$ cat src/rtl/led_bank.sv
`default_nettype none
// ============================================================================
// Module      : led_bank
// Description : Bus-programmable LED bank. The host writes the LED on/off
//               pattern, a global enable, an optional PWM brightness duty
//               and an optional blink half-period. Each LED output is the
//               stored pattern gated by enable, PWM and blink phase, and is
//               registered before it leaves the block.
//
//               Build option:
//                 LED_PWM_EN - when defined, a free-running PWM_W-bit counter
//                              and the 8-bit DUTY field in CTRL[15:8] are
//                              built. When undefined there is no PWM counter,
//                              brightness is always full, DUTY reads 0 and
//                              writes to it are dropped.
//
// Parameters  : NUM_LEDS - number of LED outputs (1..64)
//               DATA_W   - bus data width (8 or 16)
//               PWM_W    - brightness counter width
//
// Ports       : wb_clk_i  in   1         clock, rising edge
//               wb_rst_i  in   1         synchronous active-high reset
//               wb_dat_i  in   DATA_W    write data
//               wb_adr_i  in   3         word address
//               CS_N      in   1         chip select, active low
//               IOW_N     in   1         write strobe, active low
//               IOR_N     in   1         read strobe, active low
//               wb_dat_o  out  DATA_W    registered read data
//               ledout    out  NUM_LEDS  registered LED drive
//
// Register map: 0..3 LED data word i -> LEDs [i*DATA_W +: DATA_W]
//               4    CTRL   bit0 EN, bit1 BLINK, bits[15:8] DUTY
//               5    PERIOD blink half-period reload
//               6    STATUS bit0 blink phase (read-only)
//               7    reserved, reads 0
//
// Revision    : 1.0 - initial release
// ============================================================================
module led_bank #(
   parameter int NUM_LEDS = 24,
   parameter int DATA_W   = 16,
   parameter int PWM_W    = 8
) (
   input  logic                wb_clk_i,
   input  logic                wb_rst_i,
   input  logic [DATA_W-1:0]   wb_dat_i,
   input  logic [2:0]          wb_adr_i,
   input  logic                CS_N,
   input  logic                IOW_N,
   input  logic                IOR_N,
   output logic [DATA_W-1:0]   wb_dat_o,
   output logic [NUM_LEDS-1:0] ledout
);

   // Data space covers four words, but the pattern register may be wider
   // than that (NUM_LEDS > 4*DATA_W); the padded view is the larger of both.
   localparam int c_PAD_W = (4 * DATA_W > NUM_LEDS) ? 4 * DATA_W : NUM_LEDS;

   // Reject unsupported parameter sets at elaboration time.
   generate
      if (NUM_LEDS < 1 || NUM_LEDS > 64 || (DATA_W != 8 && DATA_W != 16) ||
          PWM_W < 1 || PWM_W > 32) begin : g_bad_params
         $error("led_bank: unsupported parameter set");
      end
   endgenerate

   // ------------------------------------------------------------------------
   // Bus decode
   // ------------------------------------------------------------------------
   logic                w_wr;
   logic                w_rd;
   logic [3:0]          w_wr_word;
   logic                w_wr_ctrl;
   logic                w_wr_period;

   assign w_wr        = ~CS_N & ~IOW_N;
   assign w_rd        = ~CS_N & ~IOR_N;
   assign w_wr_ctrl   = w_wr & (wb_adr_i == 3'd4);
   assign w_wr_period = w_wr & (wb_adr_i == 3'd5);

   always_comb begin
      w_wr_word = 4'b0000;
      if (w_wr && !wb_adr_i[2]) begin
         w_wr_word[wb_adr_i[1:0]] = 1'b1;
      end
   end

   // ------------------------------------------------------------------------
   // State registers
   // ------------------------------------------------------------------------
   logic [NUM_LEDS-1:0] r_data;
   logic                r_en;
   logic                r_blink;
   logic [DATA_W-1:0]   r_period;
   logic [DATA_W-1:0]   r_presc;
   logic                r_phase;
   logic [DATA_W-1:0]   r_dat_o;
   logic [NUM_LEDS-1:0] r_ledout;

   logic [NUM_LEDS-1:0] w_data_next;
   logic                w_pwm_on;
   logic [7:0]          w_duty_rd;
   logic                w_blinking;
   logic                w_led_gate;

   // ------------------------------------------------------------------------
   // LED pattern write path. Each LED bit belongs to exactly one bus word;
   // bits that fall in a word beyond address 3 cannot be written and stay 0.
   // ------------------------------------------------------------------------
   generate
      for (genvar b = 0; b < NUM_LEDS; b++) begin : g_bit
         localparam int c_WORD = b / DATA_W;
         localparam int c_BIT  = b % DATA_W;
         if (c_WORD < 4) begin : g_wr
            assign w_data_next[b] = w_wr_word[c_WORD] ? wb_dat_i[c_BIT] : r_data[b];
         end else begin : g_ro
            assign w_data_next[b] = 1'b0;
         end
      end
   endgenerate

   // ------------------------------------------------------------------------
   // PWM brightness
   // ------------------------------------------------------------------------
`ifdef LED_PWM_EN
   // Compare at the wider of counter and duty so neither is truncated.
   localparam int  c_CMP_W    = (PWM_W > 8) ? PWM_W : 8;
   localparam bit  c_HAS_DUTY = (DATA_W >= 16);

   logic [PWM_W-1:0] r_pwm_cnt;
   logic [7:0]       r_duty;
   logic [15:0]      w_dat_ext;

   generate
      if (DATA_W >= 16) begin : g_dat_ext_wide
         assign w_dat_ext = wb_dat_i[15:0];
      end else begin : g_dat_ext_narrow
         assign w_dat_ext = {{(16 - DATA_W){1'b0}}, wb_dat_i};
      end
   endgenerate

   always_ff @(posedge wb_clk_i) begin
      if (wb_rst_i) begin
         r_pwm_cnt <= '0;
         r_duty    <= 8'hFF;
      end else begin
         r_pwm_cnt <= r_pwm_cnt + 1'b1;
         // An 8-bit bus has no room for DUTY, so it keeps its reset value.
         if (w_wr_ctrl && c_HAS_DUTY) begin
            r_duty <= w_dat_ext[15:8];
         end
      end
   end

   // All-ones duty means fully on, including the cycle where cnt = 8'hFF.
   assign w_pwm_on  = (r_duty == 8'hFF) ||
                      (c_CMP_W'(r_pwm_cnt) < c_CMP_W'(r_duty));
   assign w_duty_rd = r_duty;
`else
   assign w_pwm_on  = 1'b1;
   assign w_duty_rd = 8'h00;
`endif

   // ------------------------------------------------------------------------
   // Read mux, evaluated on pre-edge state so a same-cycle write to the
   // addressed register returns the old contents.
   // ------------------------------------------------------------------------
   logic [c_PAD_W-1:0] w_data_pad;
   logic [15:0]        w_ctrl_full;
   logic [DATA_W-1:0]  w_rd_data;

   always_comb begin
      w_data_pad                 = '0;
      w_data_pad[NUM_LEDS-1:0]   = r_data;
   end

   assign w_ctrl_full = {w_duty_rd, 6'b000000, r_blink, r_en};

   always_comb begin
      w_rd_data = '0;
      case (wb_adr_i)
         3'd0, 3'd1, 3'd2, 3'd3:
            w_rd_data = w_data_pad[int'(wb_adr_i[1:0]) * DATA_W +: DATA_W];
         3'd4:    w_rd_data = w_ctrl_full[DATA_W-1:0];
         3'd5:    w_rd_data = r_period;
         3'd6:    w_rd_data = {{(DATA_W - 1){1'b0}}, r_phase};
         default: w_rd_data = '0;
      endcase
   end

   // ------------------------------------------------------------------------
   // Blink control and register file
   // ------------------------------------------------------------------------
   // A zero period cannot produce a visible blink, so it counts as steady-on.
   assign w_blinking = r_blink && (r_period != '0);
   assign w_led_gate = r_en & w_pwm_on & r_phase;

   always_ff @(posedge wb_clk_i) begin
      if (wb_rst_i) begin
         r_data   <= '0;
         r_en     <= 1'b1;
         r_blink  <= 1'b0;
         r_period <= '0;
         r_presc  <= '0;
         r_phase  <= 1'b1;
         r_dat_o  <= '0;
         r_ledout <= '0;
      end else begin
         r_data <= w_data_next;

         if (w_wr_ctrl) begin
            r_en    <= wb_dat_i[0];
            r_blink <= wb_dat_i[1];
         end

         if (w_wr_period) begin
            r_period <= wb_dat_i;
         end

         // Reloading the period restarts the blink from the lit phase.
         if (w_wr_period) begin
            r_presc <= '0;
            r_phase <= 1'b1;
         end else if (r_presc == r_period) begin
            r_presc <= '0;
            r_phase <= w_blinking ? ~r_phase : 1'b1;
         end else begin
            r_presc <= r_presc + 1'b1;
            if (!w_blinking) begin
               r_phase <= 1'b1;
            end
         end

         if (w_rd) begin
            r_dat_o <= w_rd_data;
         end

         r_ledout <= r_data & {NUM_LEDS{w_led_gate}};
      end
   end

   assign wb_dat_o = r_dat_o;
   assign ledout   = r_ledout;

endmodule
`default_nettype wire
$ cat config.mk
export PLATFORM = ihp-sg13g2
export DESIGN_NAME = led_bank
export DESIGN_NICKNAME = d
export VERILOG_FILES = /design/src/rtl/led_bank.sv
export SDC_FILE = /design/constraint.sdc
export NUM_CORES = 1
export LEC_CHECK = 0
export BUFFER_PORTS_ARGS = -buffer_cell sg13g2_buf_2
export CORE_ASPECT_RATIO = 0.75
export CORE_MARGIN = 25
export CORE_UTILIZATION = 36
export DETAILED_ROUTE_END_ITERATION = 8
export GPL_TIMING_DRIVEN = 0
export PLACE_DENSITY = 0.61
export REMOVE_ABC_BUFFERS = 1
export SYNTH_ARGS = -nofsm -noshare
export SYNTH_HDL_FRONTEND = slang
export SYNTH_SLANG_ARGS = --single-unit
$ cat constraint.sdc
create_clock -name wb_clk_i -period 1.88 [get_ports wb_clk_i]
set_clock_uncertainty 0.1 [all_clocks]
set_input_delay 0.188 -clock wb_clk_i [delete_from_list [all_inputs] [get_ports wb_clk_i]]
set_output_delay 0.188 -clock wb_clk_i [all_outputs]
set_load 0.01 [all_outputs]
# Word-level counts from Yosys, hierarchy flattened
# Cells that the tools add are included.
# classes
addsub,1
order_cmp,2
eq_ne,8
shifts,1
n_mux,7
bitwise,10
n_reduce_logical,9
# op_table
operator,count
$pmux W16 S4,1
$shiftx A64 B7 Y16,1
$and A24 B24 Y24,1
$add A16 B1 Y16 const B,1
$eq A16 B16 Y1,1
$reduce_bool A16 Y1,1
$eq A3 B3 Y1 const B,3
$eq A3 B2 Y1 const B,2
$and A1 B1 Y1,5
$mux W1,4
$not A1 Y1,4
$reduce_or A4 Y1,1
$eq A3 B1 Y1 const B,1
$logic_and A1 B1 Y1,3
$logic_not A3 Y1,1
$lt A2 B3 Y1 const B,1
$reduce_or A3 Y1,1
$demux W1 S2,1
$ge A2 B1 Y1 const B,1
$mux W2,1
$ne A2 B1 Y1 const B,1
$reduce_or A2 Y1,1
$logic_not A1 Y1,1
# totals
ff_bits,99
input_bits,24
output_inout_bits,40
elab_cells,47

# Longest topological paths before layout
# depth
ltp_word,5
ltp_mapped,7
depth_no_buf,4

# Least setup slack after synthesis
# No wires, ideal clock.
# synth_timing
path_kind,register to register
from,register r_presc[7]
to,register r_phase
arrival_ns,1.035
setup_slack_ns,0.622
stages_incl_launch_ff,5
path_buffers,0
path_cell_list,dfrbpq_1 -> xnor2_1 -> nand4_1 -> nor4_2 -> mux2_2
# synth_between
elab_chain_len,2
word_cells_on_any_way,3
classes_between,eq/ne: 2; mux: 1
# synth_rtl
element,line_no,source
"start, declared",95,logic [DATA_W-1:0] r_presc;
"start signal, assigned",228,r_presc <= r_presc + 1'b1;
$eq A16 B16 Y1 *,224,end else if (r_presc == r_period) begin
$ne A2 B1 Y1 (no source line) / $mux W1 (equally long branches),n/a,
"end signal, assigned",226,r_phase <= w_blinking ? ~r_phase : 1'b1;
"end, declared",96,logic r_phase;
# Mark *: on every way between the ends. The rest lies on a longest branch, timed or not.
# A chain may end at the register's enable or synchronous reset.

# Worst setup path in the final report
# layout_timing
from,input wb_adr_i[0]
to,register r_data[8]
# layout_between
elab_chain_len,5
word_cells_on_any_way,6
classes_between,order compare: 2; mux: 3; reduce/logical: 1
# layout_rtl
element,line_no,source
"start, declared",47,"input logic [2:0] wb_adr_i,"
$lt A2 B3 Y1 (not written as such) / $ge A2 B1 Y1 (equally long branches),84,w_wr_word[wb_adr_i[1:0]] = 1'b1;
$logic_and A1 B1 Y1 (not written as such),84,
$mux W1 (not written as such),84,
$demux W1 S2 *,84,
$mux W2 *,83,if (w_wr && !wb_adr_i[2]) begin
"end signal, assigned",209,r_data <= w_data_next;
"end, declared",91,logic [NUM_LEDS-1:0] r_data;
# Marked as above.

==> results.toml <==
[outcome]
status = "complete, but fails checks"
violations = "fanout limit"

[cts]
cts_tree = "built"
cts_buffer_depth = 2
cts-resized-gates = 0
cts-buffers-inserted = 17
cts_setup_buffers = 0
ctsHoldBuffers = 15
cts.clk_slew.worst_paths_ps = 30
clock-sinks = 99
clock_latency_ps = 300
htreeDepth = 4
cts_root_buf = "buf_8"

[floorplanning]
core_um2 = 22300
die_y_um = 181
start_util_pct = 36.9
fp-row-count = 34
nWellTaps = 0
fp.dieW_um = 225
pin_count = 64
dieArea_um2 = 40600

[flow_run]
maxCapViolCount = 0

[grt]
grt_pass1_wl_um = 26300
grt_max_degree = 17
gr-total-overflow = 0
gr-usage-all-layers_pct = 5.70
antenna_found_initial = 0
grt_pass1_vias = 3786

[route]
drc = 0
via_count = 3569
drtIter0Drc = 111
routed_wirelength_um = 17100
drt.antenna.violating_nets = 0
vias_per_cell = 5.40
wl_per_cell_um = 25.9
first_pass_iters = 4

[worst_setup_path]
r2r_end = "r_presc[15]$_SDFF_PP0_"
cp_max_fo = 8
crit_family = "buffers and inverters"
critPathArrivalTime_ps = 1830
slowest_delay_ps = 260
crit_chain = "buf_2 > buf_1 > nor2_2 > buf_1 > buf_1 > and2_1 > buf_1 > buf_1 > nand2_1 > a21oi_1"
slowest_stage = "buf_1"
path_buf_inv = 6
crit_type = "primary input to register"
r2r_start = "r_presc[1]$_SDFF_PP0_"
critical_path.startpoint_type = "primary input"
end_kind = "register"
reg2reg_slack_ps = 250
critPathRequiredTime_ps = 1950
reg2reg_depth = 4
crit_top_cell = "buf_1"

[hold_path]
worstHoldPathCells = 3
worstHoldStart = "wb_dat_i[0]"
hold_end = "r_period[0]$_SDFFE_PP0P_"
worstHoldPathType = "primary input to register"

[placement]
dp_hpwl_um = 13400
place.gp.congestion = 0.481
place_area_um2 = 9550
placement.io_buffers = 63

[logic_synthesis]
netlist_top_cells_count = "dfrbpq_1 (99), nand2_1 (86), a21oi_1 (49)"
seq_area_frac_synth_pct = 58.9
synth_xor_area_share_pct = 5.29
postSynthCellCount = 445
synthDistinctLibCells = 31
yosys.area_share.simple_pct = 20.1
yosysMostFrequentCell = "dfrbpq_1"
synth-seq-cells = 99
yosys.area.top_type = "dfrbpq_1"
ys.flop_type = "dfrbpq_1"
synthTopCellsByArea = "dfrbpq_1 (59%), nand2_1 (7.6%), a21oi_1 (5.4%)"
netlist_area_um2 = 8230
synth_comb_area_leader = "simple AND/OR/NAND/NOR gates"
syn_avg_cell_area_um2 = 18.5
yosys_warnings = 1
synth_compound_area_share_pct = 8.13
synthMuxAreaShare_pct = 4.23
synth_top_area_share_pct = 58.9

[finish]
final_nets = 674
utilization_pct = 47.6
num_antenna_cells = 0
drive_above_1_share_pct = 12.9
fin_area_um2 = 10600
area_growth_pct = 29.0

[power]
ir_drop_mv = 7.05
leakagePower_nw = 790
power.density_nw_per_um2 = 475
total_power_w = 0.00505

[timing]
layout_min_cycle_time_ps = 1760
setup_violations = 0
post-route-period-util_pct = 93.6
finalMaxSlewViolations = 0
drv_fanout = 1
timing_hold_violations_final = 0
tightest_slew_ps = 632
rsz0062_at_grt = "false"
fmax_mhz = 568
relSlewSlack_pct = 74.8
timing.hold.ws_ps = 24.2
[sequential cells by signal, summed over array words and instances (netlist names)]
name,count
r_phase,1
r_data,24
r_period,16
ledout,24
wb_dat_o,16
r_en,1
r_presc,16
r_blink,1
[cells by family after synthesis]
family | Yosys count
flops | 99
buf+inv | 34
simple gates | 194
mux | 18
xor+xnor | 30
compound gates | 69
other cells | 1
[worst reg2reg max path: stages (launching register included)]
cell      delay (ps)
dfrbpq_1         260
nand4_1          410
nor4_1           400
nand3_1          150
a221oi_1         170
[placed cells by master, fill, tap and decap left out]
master,count
a21o_1,1
buf_1,37
tiehi,99
mux2_1,16
buf_16,16
buf_2,63
and2_1,27
a22oi_1,16
nor2_1,5
dfrbpq_1,99
xnor2_1,26
o21ai_1,1
and4_1,1
xor2_1,4
nor4_1,7
inv_1,20
mux4_1,1
nand2b_1,15
nand3_1,7
nor3_2,1
a21oi_1,49
nor3_1,20
a221oi_1,2
mux2_2,1
or2_1,3
buf_8,1
nor2b_1,9
nor4_2,1
nor2_2,1
nand4_1,10
dlygate4sd3_1,15
nand2_2,1
nand2_1,86
[how the worst max path moves through the flow]
| stage | endpoint | depth (start not counted) | from |
|---|---|---|---|
| final | r_data[8]$_SDFFE_PP0P_ | 10 | wb_adr_i[0] |
| after floorplan | r_phase$_SDFFE_PP1P_ | 4 | r_presc[7]$_SDFF_PP0_ |
| after global routing | r_data[10]$_SDFFE_PP0P_ | 10 | wb_adr_i[0] |
| after detailed placement | r_data[8]$_SDFFE_PP0P_ | 10 | wb_adr_i[0] |
| after CTS | r_data[8]$_SDFFE_PP0P_ | 10 | wb_adr_i[0] |
| after global placement | ledout[2]$_SDFF_PP0_ | 3 | wb_rst_i |
[layout make-up]
| cell class | instances | area [um^2] |
|---|---|---|
| Clock buffer | 17 | 749 |
| Multi-Input combinational cell | 311 | 3110 |
| Fill cell | 1282 | 11700 |
| Timing Repair Buffer | 115 | 1090 |
| Clock inverter | 13 | 70.8 |
| Sequential cell | 99 | 4850 |
| Tie cell | 99 | 719 |
| Inverter | 7 | 38.1 |
[routing by layer]
| metal | vias to the layer above | part of all wire [%] | track usage, % | routed length (um) |
|---|---|---|---|---|
| Metal5 | - | 0 | 0 | 0 |
| Metal4 | 0 | 2.8 | 0.0852 | 485 |
| Metal3 | 65 | 46 | 9.46 | 7850 |
| Metal2 | 1598 | 51 | 13.7 | 8820 |
| Metal1 | 1906 | - | - | - |
[where the power goes]
| part | internal (W) | switching, W |
|---|---|---|
| logic | 0.0000803 | 0.000134 |
| registers | 0.00287 | 0.0000148 |
| clock network | 0.00129 | 0.000650 |
| total | 0.00425 | 0.000798 |
[per-stage QoR]
step / setup slack, ps / cells / TNS (ps)
after floorplan: 466 / 516 / 0
after global placement: -711 / 579 / -16690
after detailed placement: -179 / 616 / -2240
after CTS: 138 / 661 / 0
after global routing: 12.4 / 661 / 0
final: 120 / 661 / 0
No activity file was read; power rests on OpenSTA's default activity.
